File: src/rtl/pbs_ctrl_if.sv
// Command/status bundle between the turn sequencer and the battle datapath/UI.
interface pbs_ctrl_if;
  logic       move_valid;
  logic [1:0] move_sel;
  logic [3:0] p_hp;
  logic [3:0] AI_hp;
  logic [1:0] p_move;
  logic       target;
  logic       actr;
  logic       app_dmg;
  logic       calc_dmg;
  logic       busy;
  logic       game_over;
  logic       winner;
  logic [7:0] turn_cnt;

  modport master (
    output move_valid, move_sel, p_hp, AI_hp,
    input  p_move, target, actr, app_dmg, calc_dmg, busy, game_over, winner, turn_cnt
  );

  modport slave (
    input  move_valid, move_sel, p_hp, AI_hp,
    output p_move, target, actr, app_dmg, calc_dmg, busy, game_over, winner, turn_cnt
  );
endinterface

File: src/rtl/pbs_ctrl.sv
// Turn sequencer for the battle engine: player attack, faint check,
// AI attack, faint check. All outputs are registered from the next state.
//
// state    | meaning
// IDLE     | waiting for a rising edge on move_valid
// P_SEL    | player attacks AI: select operands
// P_APPLY  | player attacks AI: load AI HP
// P_CALC   | player attacks AI: compute damage
// P_CHK    | AI fainted? (player wins on tie)
// AI_SEL   | AI attacks player: select operands
// AI_APPLY | AI attacks player: load player HP
// AI_CALC  | AI attacks player: compute damage
// AI_CHK   | player fainted? else close the turn
// OVER     | game finished, absorbing until reset
module pbs_ctrl #(
  parameter int PHASE_CYCLES = 2
) (
  input  logic       clk,
  input  logic       rst,
  pbs_ctrl_if.slave  bus
);

  localparam logic [3:0] IDLE     = 4'd0;
  localparam logic [3:0] P_SEL    = 4'd1;
  localparam logic [3:0] P_APPLY  = 4'd2;
  localparam logic [3:0] P_CALC   = 4'd3;
  localparam logic [3:0] P_CHK    = 4'd4;
  localparam logic [3:0] AI_SEL   = 4'd5;
  localparam logic [3:0] AI_APPLY = 4'd6;
  localparam logic [3:0] AI_CALC  = 4'd7;
  localparam logic [3:0] AI_CHK   = 4'd8;
  localparam logic [3:0] OVER     = 4'd9;

  localparam logic [3:0] LAST = 4'(PHASE_CYCLES - 1);

  logic [3:0] state, nxt;
  logic [3:0] phase;
  logic       mv_prev;
  logic       start;
  logic       last;
  logic       timed;
  logic       tgt_n, actr_n, app_n, calc_n, busy_n, go_n;

  assign start = bus.move_valid & ~mv_prev;
  assign last  = (phase == LAST);
  assign timed = (state == P_SEL)  || (state == P_APPLY)  || (state == P_CALC) ||
                 (state == AI_SEL) || (state == AI_APPLY) || (state == AI_CALC);

  // Next-state selection; HP is only looked at in the two check states.
  always_comb begin
    nxt = state;
    case (state)
      IDLE:     if (start) nxt = P_SEL;
      P_SEL:    if (last)  nxt = P_APPLY;
      P_APPLY:  if (last)  nxt = P_CALC;
      P_CALC:   if (last)  nxt = P_CHK;
      P_CHK:    nxt = (bus.AI_hp == 4'd0) ? OVER : AI_SEL;
      AI_SEL:   if (last)  nxt = AI_APPLY;
      AI_APPLY: if (last)  nxt = AI_CALC;
      AI_CALC:  if (last)  nxt = AI_CHK;
      AI_CHK:   nxt = (bus.p_hp == 4'd0) ? OVER : IDLE;
      OVER:     nxt = OVER;
      default:  nxt = IDLE;
    endcase
  end

  // Moore output decode of the state being entered, so outputs change on the entering edge.
  always_comb begin
    tgt_n  = 1'b0;
    actr_n = 1'b0;
    app_n  = 1'b0;
    calc_n = 1'b0;
    busy_n = 1'b1;
    go_n   = 1'b0;
    case (nxt)
      IDLE:     busy_n = 1'b0;
      P_SEL:    tgt_n  = 1'b1;
      P_APPLY:  begin tgt_n = 1'b1; app_n  = 1'b1; end
      P_CALC:   begin tgt_n = 1'b1; calc_n = 1'b1; end
      AI_SEL:   actr_n = 1'b1;
      AI_APPLY: begin actr_n = 1'b1; app_n  = 1'b1; end
      AI_CALC:  begin actr_n = 1'b1; calc_n = 1'b1; end
      OVER:     begin busy_n = 1'b0; go_n = 1'b1; end
      default:  ;
    endcase
  end

  // Button history for edge detection.
  always_ff @(posedge clk or posedge rst) begin
    if (rst) mv_prev <= 1'b0;
    else     mv_prev <= bus.move_valid;
  end

  // State register and phase counter; the counter restarts on every state change.
  always_ff @(posedge clk or posedge rst) begin
    if (rst) begin
      state <= IDLE;
      phase <= 4'd0;
    end else begin
      state <= nxt;
      if ((nxt != state) || !timed) phase <= 4'd0;
      else                          phase <= phase + 4'd1;
    end
  end

  // Registered command/status outputs.
  always_ff @(posedge clk or posedge rst) begin
    if (rst) begin
      bus.target    <= 1'b0;
      bus.actr      <= 1'b0;
      bus.app_dmg   <= 1'b0;
      bus.calc_dmg  <= 1'b0;
      bus.busy      <= 1'b0;
      bus.game_over <= 1'b0;
    end else begin
      bus.target    <= tgt_n;
      bus.actr      <= actr_n;
      bus.app_dmg   <= app_n;
      bus.calc_dmg  <= calc_n;
      bus.busy      <= busy_n;
      bus.game_over <= go_n;
    end
  end

  // Move latch, winner flag and saturating turn counter.
  always_ff @(posedge clk or posedge rst) begin
    if (rst) begin
      bus.p_move   <= 2'd0;
      bus.winner   <= 1'b0;
      bus.turn_cnt <= 8'd0;
    end else begin
      if (state == IDLE && start) bus.p_move <= bus.move_sel;
      if (state == P_CHK  && nxt == OVER) bus.winner <= 1'b0;
      if (state == AI_CHK && nxt == OVER) bus.winner <= 1'b1;
      if (state == AI_CHK && nxt == IDLE && bus.turn_cnt != 8'hFF)
        bus.turn_cnt <= bus.turn_cnt + 8'd1;
    end
  end

endmodule

File: src/flat_wrapper.sv
// flat-port wrapper written by rule: the top's interface ports become plain ports
module pbs_ctrl_flat 
#(
  parameter int PHASE_CYCLES = 2
)
  (clk, rst, bus_move_valid, bus_move_sel, bus_p_hp, bus_AI_hp, bus_p_move, bus_target, bus_actr, bus_app_dmg, bus_calc_dmg, bus_busy, bus_game_over, bus_winner, bus_turn_cnt);
  pbs_ctrl_if bus_i ();
  input  logic clk;
  input  logic rst;
  input wire logic [$bits(bus_i.move_valid)-1:0] bus_move_valid;
  input wire logic [$bits(bus_i.move_sel)-1:0] bus_move_sel;
  input wire logic [$bits(bus_i.p_hp)-1:0] bus_p_hp;
  input wire logic [$bits(bus_i.AI_hp)-1:0] bus_AI_hp;
  output wire logic [$bits(bus_i.p_move)-1:0] bus_p_move;
  output wire logic [$bits(bus_i.target)-1:0] bus_target;
  output wire logic [$bits(bus_i.actr)-1:0] bus_actr;
  output wire logic [$bits(bus_i.app_dmg)-1:0] bus_app_dmg;
  output wire logic [$bits(bus_i.calc_dmg)-1:0] bus_calc_dmg;
  output wire logic [$bits(bus_i.busy)-1:0] bus_busy;
  output wire logic [$bits(bus_i.game_over)-1:0] bus_game_over;
  output wire logic [$bits(bus_i.winner)-1:0] bus_winner;
  output wire logic [$bits(bus_i.turn_cnt)-1:0] bus_turn_cnt;
  assign bus_i.move_valid = bus_move_valid;
  assign bus_i.move_sel = bus_move_sel;
  assign bus_i.p_hp = bus_p_hp;
  assign bus_i.AI_hp = bus_AI_hp;
  assign bus_p_move = bus_i.p_move;
  assign bus_target = bus_i.target;
  assign bus_actr = bus_i.actr;
  assign bus_app_dmg = bus_i.app_dmg;
  assign bus_calc_dmg = bus_i.calc_dmg;
  assign bus_busy = bus_i.busy;
  assign bus_game_over = bus_i.game_over;
  assign bus_winner = bus_i.winner;
  assign bus_turn_cnt = bus_i.turn_cnt;
  pbs_ctrl #(.PHASE_CYCLES(PHASE_CYCLES)) u_core (.clk(clk), .rst(rst), .bus(bus_i));
endmodule
File: config.mk
export PLATFORM = asap7
export DESIGN_NAME = pbs_ctrl_flat
export DESIGN_NICKNAME = d
export VERILOG_FILES = /design/src/rtl/pbs_ctrl_if.sv /design/src/rtl/pbs_ctrl.sv /design/src/flat_wrapper.sv
export SDC_FILE = /design/constraint.sdc
export NUM_CORES = 1
export LEC_CHECK = 0
export BUFFER_PORTS_ARGS = -buffer_cell BUFx4_ASAP7_75t_R
export CELL_PAD_IN_SITES_DETAIL_PLACEMENT = 1
export CELL_PAD_IN_SITES_GLOBAL_PLACEMENT = 1
export CORE_UTILIZATION = 39
export CORNER = TC
export CTS_CLUSTER_DIAMETER = 50
export DETAILED_ROUTE_END_ITERATION = 7
export PLACE_DENSITY_LB_ADDON = 0.08
export SYNTH_ARGS = -nofsm -noshare
export SYNTH_HDL_FRONTEND = slang
export SYNTH_SLANG_ARGS = --single-unit
File: constraint.sdc
# times in ps, capacitances in fF
create_clock -name clk -period 260 [get_ports clk]
set_input_delay 13 -clock clk [delete_from_list [all_inputs] [get_ports clk]]
set_output_delay 13 -clock clk [all_outputs]
set_load 2 [all_outputs]
-- Yosys cells after proc, flatten, opt, wreduce, memory -nomap -nowiden
Index checks and enable logic that the tools add are counted.
- register bits after elaboration: 26
- output and inout bits: 17
- add/subtract/negate cells: 2
- eq/ne operators: 19
- mux-type cells: 19
- bitwise operators: 2
- reduce and logical (&&, ||, !) cells: 22
- operators with widths (kind ; number):
    $mux 4 ; 10
    $pmux 4 s10 ; 1
    $eq 4x3->1 const B ; 7
    $eq 4x2->1 const B ; 4
    $logic_not 4->1 ; 4
    $eq 4x1->1 const B ; 3
    $eq 4x4->1 const B ; 3
    $add 8x1->8 const B ; 1
    $mux 1 ; 8
    $ne 8x8->1 const B ; 1
    $logic_or 1x1->1 ; 6
    $reduce_or 2->1 ; 3
    $reduce_or 3->1 ; 2
    $logic_and 1x1->1 ; 5
    $add 4x1->4 const B ; 1
    $ne 4x4->1 ; 1
    $reduce_bool 2->1 ; 1
    $and 1x1->1 ; 1
    $logic_not 1->1 ; 1
    $not 1->1 ; 1

-- Longest topological paths before layout
Gate-level depths: netlist of run 1.
- depth after elaboration: 9
- gate-level depth with buffers: 8
- depth with buffers taken out: 6

-- Worst setup path after synthesis of run 1
No wires, ideal clock.
- kind: register -> register
- start point: reg, netlist name u_core.bus.turn_cnt[1]
- end point: reg, netlist name u_core.bus.turn_cnt[5]
- setup time: 27.0 ps
- arrival: 252.8 ps
- slack: -19.8 ps
- stages on the path, launching flop included: 6
- buffers on the path: 0
- period minus slack after synthesis: 279.8 ps
- path through: DFFASRHQNx1 > OR4x2 > OR5x1 > NAND2x2 > OR3x2 > XNOR2x1
- cells in the longest elaborated chain, start to end: 2
- elaborated cells on any way between the ends: 3
- classes of those cells: add/sub: 1; eq/ne: 1; reduce/logical: 1
- RTL lines (what):
    parallel branches: the longest is 2 deep, another holds $add 8x1->8
Several ways; the timed one is not identified.
A chain may end at the register's enable or synchronous reset.

-- Worst setup path in the final report of run 1
- start point: reg u_core.state[0]
- end point: reg, netlist name u_core.bus.busy
- cells in the longest elaborated chain, start to end: 5
- elaborated cells on any way between the ends: 22
- classes of those cells: eq/ne: 10; mux: 9; reduce/logical: 3
- RTL lines (what ; RTL line ; RTL):
    start: declaration ; pbs_ctrl.sv:36 ; logic [3:0] state, nxt;
    start signal: assignment ; pbs_ctrl.sv:100 ; state <= nxt;
    $eq 4x4->1, or another cell as far along ; pbs_ctrl.sv:52 ; case (state)
    $pmux 4 s10 (*) ; pbs_ctrl.sv:52 ;
    $eq 4x4->1 or $logic_not 4->1 (tied branches) ; pbs_ctrl.sv:75 ; case (nxt)
    $reduce_or 2->1 (no line) (*) ; n/a ;
    $mux 1 (*) ; pbs_ctrl.sv:75 ;
    net u_core.busy_n ; pbs_ctrl.sv:42 ; logic tgt_n, actr_n, app_n, calc_n, busy_n, go_n;
The timed path passes the listed nets; every way through them passes the cells marked *.

==> results of run 1 <==
[metal layers]
metal / share of wire / wire [µm] / vias up
M7: 0 / 0 / -
M6: 0 / 0 / 0
M5: 0.027 / 10 / 0
M4: 0.068 / 25 / 18
M3: 0.56 / 207 / 58
M2: 0.34 / 125 / 738
M1: - / - / 537
[synthesized netlist by cell type]
| cell type | instances |
|---|---|
| BUFx6f | 2 |
| INVx1 | 28 |
| NAND2x1 | 4 |
| OR3x1 | 4 |
| TIEHIx1 | 1 |
| AND2x4 | 1 |
| NOR2x1 | 2 |
| OR5x2 | 1 |
| XNOR2x2 | 2 |
| AND3x1 | 8 |
| AO21x1 | 4 |
| OR4x1 | 2 |
| DFFASRHQNx1 | 26 |
| BUFx2 | 1 |
| OR5x1 | 3 |
| OAI21x1 | 5 |
| AOI21x1 | 1 |
| OR2x2 | 1 |
| OR4x2 | 3 |
| AO21x2 | 1 |
| AND4x1 | 1 |
| XNOR2x1 | 4 |
| NAND2x2 | 1 |
| AND2x2 | 10 |
| OR3x2 | 2 |
| XOR2x2 | 1 |
| BUFx3 | 1 |
| OA21x2 | 5 |
| AO32x1 | 1 |
[power groups by stage]
stage               registers, W  logic [W]  clock network (W)
global route            0.000169   0.000302          0.0000550
CTS                     0.000167   0.000290          0.0000518
finish                  0.000166   0.000287          0.0000509
global placement        0.000173   0.000272                  0
detailed placement      0.000173   0.000276                  0
floorplan               0.000176   0.000207                  0
[cell families (layout without fill, tap and decap cells)]
kind of cell,Yosys count,after routing,synth area share
simple gates,43,43,0.223
buf+inv,32,90,0.0896
flops,26,26,0.527
compound gates,17,17,0.0951
xor+xnor,7,7,0.0631
other cells,1,26,0.00234
[cell type report]
cell class / count / area (µm²)
clock buffers: 3 / 0.219
clock inverters: 1 / 0.0729
fillers: 354 / 19.8
inverters: 28 / 1.22
multi-input cells: 67 / 7.14
flip-flops and latches: 26 / 9.86
well taps: 50 / 1.46
tie cells: 26 / 1.14
repair buffers: 58 / 5.38
[sequential cells by signal (all words and copies together), names as in the netlist, 2 cells and up]
signal and cells:
u_core.bus.turn_cnt 8, u_core.state 4, u_core.bus.p_move 2, u_core.phase 4
[worst paths after layout]
check                                        from  slack [ps]                     end
max reg2reg                       u_core.state[0]           2         u_core.bus.busy
max                               u_core.state[0]           2         u_core.bus.busy
min                                           rst           8     u_core.bus.calc_dmg
max in group asynchronous                     rst         224         u_core.phase[2]
min in group clk                      bus_p_hp[2]          11       u_core.bus.winner
min reg2reg                u_core.bus.turn_cnt[7]          59  u_core.bus.turn_cnt[7]
[placed cells by master, fill, tap and decap left out]
cell type and n:
BUFx4 29, INVx1 28, DFFASRHQNx1 26, TIEHIx1 26, BUFx3 21, BUFx2 11, AND2x2 10, AND3x1 7
OAI21x1 5, OA21x2 5, XNOR2x1 4, NAND2x1 4, AO21x1 4, OR3x1 4, OR4x2 3, OR5x1 3
OR4x1 2, OR3x2 2, XNOR2x2 2, NOR2x1 2, AND3x2 1, NAND2x2 1, AND4x1 1, OR5x2 1
AO32x1 1, OR2x2 1, AO21x2 1, XOR2x2 1, AND2x4 1, AOI21x1 1, INVx3 1
[worst reg2reg max path: cells and delay by family, from the launching register on]
family | cells | stage delay [ps]
DFF | 1 | 83
AOI/OAI and AO/OA | 2 | 38
buffers and inverters | 1 | 20
and+or+nand+nor | 3 | 103
[timing repair]
item / CTS / global route
pin swaps: 3 / 2
setup buffers: 4 / 0
resized for setup: 1 / 0
hold buffers: 8 / 0
setup endpoints to repair: 6 / 4
endpoints found under the hold margin: 29 / 0
[metrics by stage]
| stage | TNS, ps | hold slack, ps | setup WS (ps) |
|---|---|---|---|
| floorplan | -78.9 | 2.62 | -16.8 |
| global placement | -6.83 | 26.5 | -6.83 |
| detailed placement | -16.3 | 26.8 | -7.09 |
| CTS | 0 | 9.02 | 1.99 |
| global route | -8.96 | 8.87 | -7.36 |
| finish | 0 | 8.22 | 2.34 |
==> results.py, run 1 <==
metrics = {
    "place": {
        "dp.cells": 243,
        "place_area_um2": 25.3,
        "numPortBuffers": 29,
        "hpwl_um": 295,
        "gp_congestion": 0.543,
    },
    "global_route": {
        "top_usage_layer": "M3",
        "grt_pass1_wl_um": 616,
        "use_m4": 0.0184,
        "first_global_vias": 1402,
        "grt_use_m3": 0.144,
        "grt_usage": 0.0621,
        "grt_max_degree": 27,
        "gr-total-overflow": 0,
        "m2_usage": 0.118,
    },
    "power_and_ir_drop": {
        "sw_frac_of_total": 0.365,
        "p_per_area_nw_per_um2": 19000,
        "power_w": 0.000504,
        "power.leakage_nw": 21.7,
        "clkPwrFrac": 0.101,
        "intPower_w": 0.000320,
        "seqPwrFrac": 0.330,
        "power_frac_comb": 0.569,
        "peakVddDrop_mv": 3.22,
        "p_switching_w": 0.000184,
    },
    "drt": {
        "totalWireLength_um": 369,
        "wl_per_cell_um": 1.42,
        "drtIter0Drc": 8,
        "drc": 0,
        "dr_total_vias": 1351,
        "ant_nets": 0,
        "viasPerCell": 5.22,
        "first_pass_iters": 3,
    },
    "die": {
        "die_w_um": 8.93,
        "dieHeight_um": 8.93,
        "start_util": 0.404,
        "core_area_um2": 46.3,
        "ioPinCount": 30,
        "die_area_um2": 79.7,
        "placementRows": 25,
    },
    "job": {
        "drv_cap": 0,
    },
    "min_path": {
        "hold_path_class": "in2async",
    },
    "sta": {
        "rsz0062_at_grt": "true",
        "hold_violations": 0,
        "period_needed_ps": 258,
        "fin_skew_ps": 5.27,
        "worstMarginPinSlew_ps": 78.5,
        "relSlewSlack": 0.755,
        "drv_slew": 0,
        "clock.fmax_mhz": 3880,
        "fin_crit_sh": 0.991,
        "setup_viol": 0,
    },
    "synthesis": {
        "synth_cell_types": 29,
        "yosysSeqAreaShare": 0.527,
        "syn_inst": 126,
        "yosysTopAreaCellShare": 0.527,
        "synthTopCellsByArea": "DFFASRHQNx1 (53%), INVx1 (6.5%), AND2x2 (4.7%), AND3x1 (3.7%), XNOR2x1 (3.7%)",
        "ys_warn_count": 1,
        "ys_seq_elements": 26,
        "avgSynthCellArea_um2": 0.148,
        "netlist_area_um2": 18.7,
        "synth_largest_area_cell": "DFFASRHQNx1",
    },
    "critical_path": {
        "slowest_stage": "DFFASRHQNx1",
        "required_ps": 300,
        "path_buf_inv": 1,
        "cp.depth": 6,
        "cp_cell_sequence": "OR2x2 > OR5x1 > INVx1 > OA21x2 > NOR2x1 > AOI21x1",
        "path_class": "reg2reg",
        "crit_path_max_fanout": 5,
        "critPathTopFamily": "simple AND/OR/NAND/NOR gates",
        "crit_path_end_kind": "register",
        "slowest_delay_ps": 83,
        "reg2reg_depth": 6,
        "startpoint_type": "register",
        "cp_data_arrival_time_ps": 297,
    },
    "clock_tree": {
        "cts.sinks": 26,
        "clock_latency_ps": 52,
        "path_clk_slew_ps": 46,
        "clock-root-buffer": "BUFx2",
        "cts_made_buffers": 3,
        "cts.path.max_buffers": 2,
        "cts_max_level": 1,
        "cts_tree": "built",
    },
    "final_layout": {
        "drive_gt1_frac": 0.435,
        "fin_util": 0.572,
        "num_antenna_cells": 0,
        "final_cells": 259,
        "syn_to_final_growth_pct": 41.6,
        "fin_area_um2": 26.5,
        "final_net_count": 223,
    },
    "run_status": {
        "status": "completed",
    },
}
Power figures use the tool's default switching activity.
==> inputs of run 2 (changes only) <==
- RECOVER_POWER: unset -> 25
- SETUP_SLACK_MARGIN: unset -> 20.0
==> run 2 against run 1 <==
Sequential share of layout area is 1.7 points lower. Critical path type unchanged. Design area is 4.7% higher. Combinational power is 16% higher. Critical path depth is the same. Hold slack better by 3.0 ps. Cell count rose by 3.1%. Count of clock-buffer cells in the layout is 1 higher. Sequential cell count unchanged. Die area is the same.
==> results.py, run 2 (synthesis results as in run 1) <==
metrics = {
    "drt": {
        "dr_total_vias": 1387,
        "first_pass_iters": 4,
        "totalWireLength_um": 400,
        "wl_per_cell_um": 1.50,
        "viasPerCell": 5.19,
        "drtIter0Drc": 29,
        "drc": 0,
        "ant_nets": 0,
    },
    "power_and_ir_drop": {
        "power.leakage_nw": 23.6,
        "peakVddDrop_mv": 4.76,
        "p_per_area_nw_per_um2": 20200,
    },
    "final_layout": {
        "top_regs": "u_core.bus.turn_cnt: 8 flops, u_core.phase: 4 flops, u_core.state: 4 flops",
        "num_antenna_cells": 0,
        "largest_reg_flops": 8,
        "fin_area_um2": 27.7,
        "n_fill_cell": 351,
        "final_net_count": 231,
        "regMostFlops": "u_core.bus.turn_cnt",
        "syn_to_final_growth_pct": 48.3,
        "drive_gt1_frac": 0.484,
        "final_cells": 267,
        "final_cell_mix": "BUFx4 (29), BUFx3 (29), DFFASRHQNx1 (26), TIEHIx1 (26), INVx1 (25)",
    },
    "clock_tree": {
        "path_clk_slew_ps": 45,
        "cts.sinks": 26,
        "cts_max_level": 1,
        "clock_latency_ps": 51,
        "clock-root-buffer": "BUFx2",
        "cts_tree": "built",
        "cts_made_buffers": 3,
        "cts.path.max_buffers": 2,
    },
    "die": {
        "start_util": 0.404,
        "dieHeight_um": 8.93,
        "placementRows": 25,
        "ioPinCount": 30,
        "die_area_um2": 79.7,
        "core_area_um2": 46.3,
        "die_w_um": 8.93,
    },
    "critical_path": {
        "slowest_delay_ps": 68,
        "cp_data_arrival_time_ps": 291,
        "required_ps": 294,
        "reg2reg_depth": 6,
        "cp_cell_sequence": "INVx1 > OR4x1 > AND3x1 > OR3x2 > AND2x4 > AOI21x1",
        "r2r_setup_slack_ps": 4,
        "path_class": "reg2reg",
        "crit_path_end_kind": "register",
        "slowest_stage": "DFFASRHQNx1",
        "startpoint_type": "register",
        "crit_path_max_fanout": 6,
    },
    "sta": {
        "drv_slew": 0,
        "fin_skew_ps": 5.89,
        "period_needed_ps": 256,
        "rsz0062_at_grt": "true",
        "hold_ws_ps": 11.3,
        "setup_viol": 0,
        "fin_crit_sh": 0.986,
        "clock.fmax_mhz": 3900,
        "relSlewSlack": 0.576,
        "hold_violations": 0,
        "worstMarginPinSlew_ps": 136,
    },
    "place": {
        "dp.cells": 242,
        "hpwl_um": 306,
        "gp_congestion": 0.520,
        "numPortBuffers": 29,
        "place_area_um2": 25.4,
    },
    "job": {
        "drv_cap": 0,
    },
    "min_path": {
        "hold_path_class": "in2async",
    },
    "global_route": {
        "grt_pass1_wl_um": 661,
        "first_global_vias": 1484,
        "grt_max_degree": 17,
        "gr-total-overflow": 0,
        "grt_usage": 0.0661,
    },
    "run_status": {
        "status": "completed",
    },
}
-- run 2: timing repair --
item / in CTS / in global routing
endpoints found under the hold margin: 18 / 0
pin swaps: 16 / 6
endpoints found under the setup margin: 14 / 14
resized for setup: 2 / 3
hold buffers: 8 / 0
setup buffers: 10 / 3
-- run 2: area by class of cell --
cell class                 count  area [µm²]  area share
sequential                    26        9.86       0.355
tap                           50        1.46      0.0525
inverter                      28        1.27      0.0457
multi-input combinational     67        7.55       0.272
clock buffer                   4       0.394      0.0142
tie                           26        1.14      0.0410
timing repair buffer          66        6.08       0.219
-- run 2: report_power, final --
group	total [W]	internal [W]	switching (W)
Combinational	0.000333	0.000189	0.000144
Clock	0.0000601	0.0000249	0.0000352
Sequential	0.000168	0.000149	0.0000193
-- run 2: per-stage QoR --
stage	setup TNS [ps]	setup slack, ps	utilization	power, W
6_report	0	3.60	0.599	0.000561
5_1_grt	-2.52	-2.52	0.599	0.000583
4_1_cts	0	6.15	0.591	0.000544
3_5_place_dp	0	3.45	0.549	0.000448
3_3_place_gp	0	3.01	0.549	0.000442
2_1_floorplan	-78.2	-16.7	-	0.000388
-- run 2: worst paths after layout --
kind                                   startpoint                      to
max                               u_core.phase[2]         u_core.bus.busy
min                                           rst         u_core.state[1]
max reg2reg                       u_core.phase[2]         u_core.bus.busy
min reg2reg                u_core.bus.turn_cnt[7]  u_core.bus.turn_cnt[7]
max in group asynchronous                     rst  u_core.bus.turn_cnt[3]
min in group clk                      bus_p_hp[2]       u_core.bus.winner
-- run 2: layer usage --
metal  global-route usage  routed length [µm]
M7                      0                   0
M6                      0                   0
M2                  0.124                 135
M5                 0.0275                  23
M3                  0.150                 219
M4                 0.0173                  22
-- run 2: worst max-delay path, delay by kind of cell, from the launching register on --
family	cells	cell delay [ps]
flip-flops	1	68
AO/OA/AOI/OAI	1	11
AND/OR/NAND/NOR	4	144
buffers and inverters	1	15
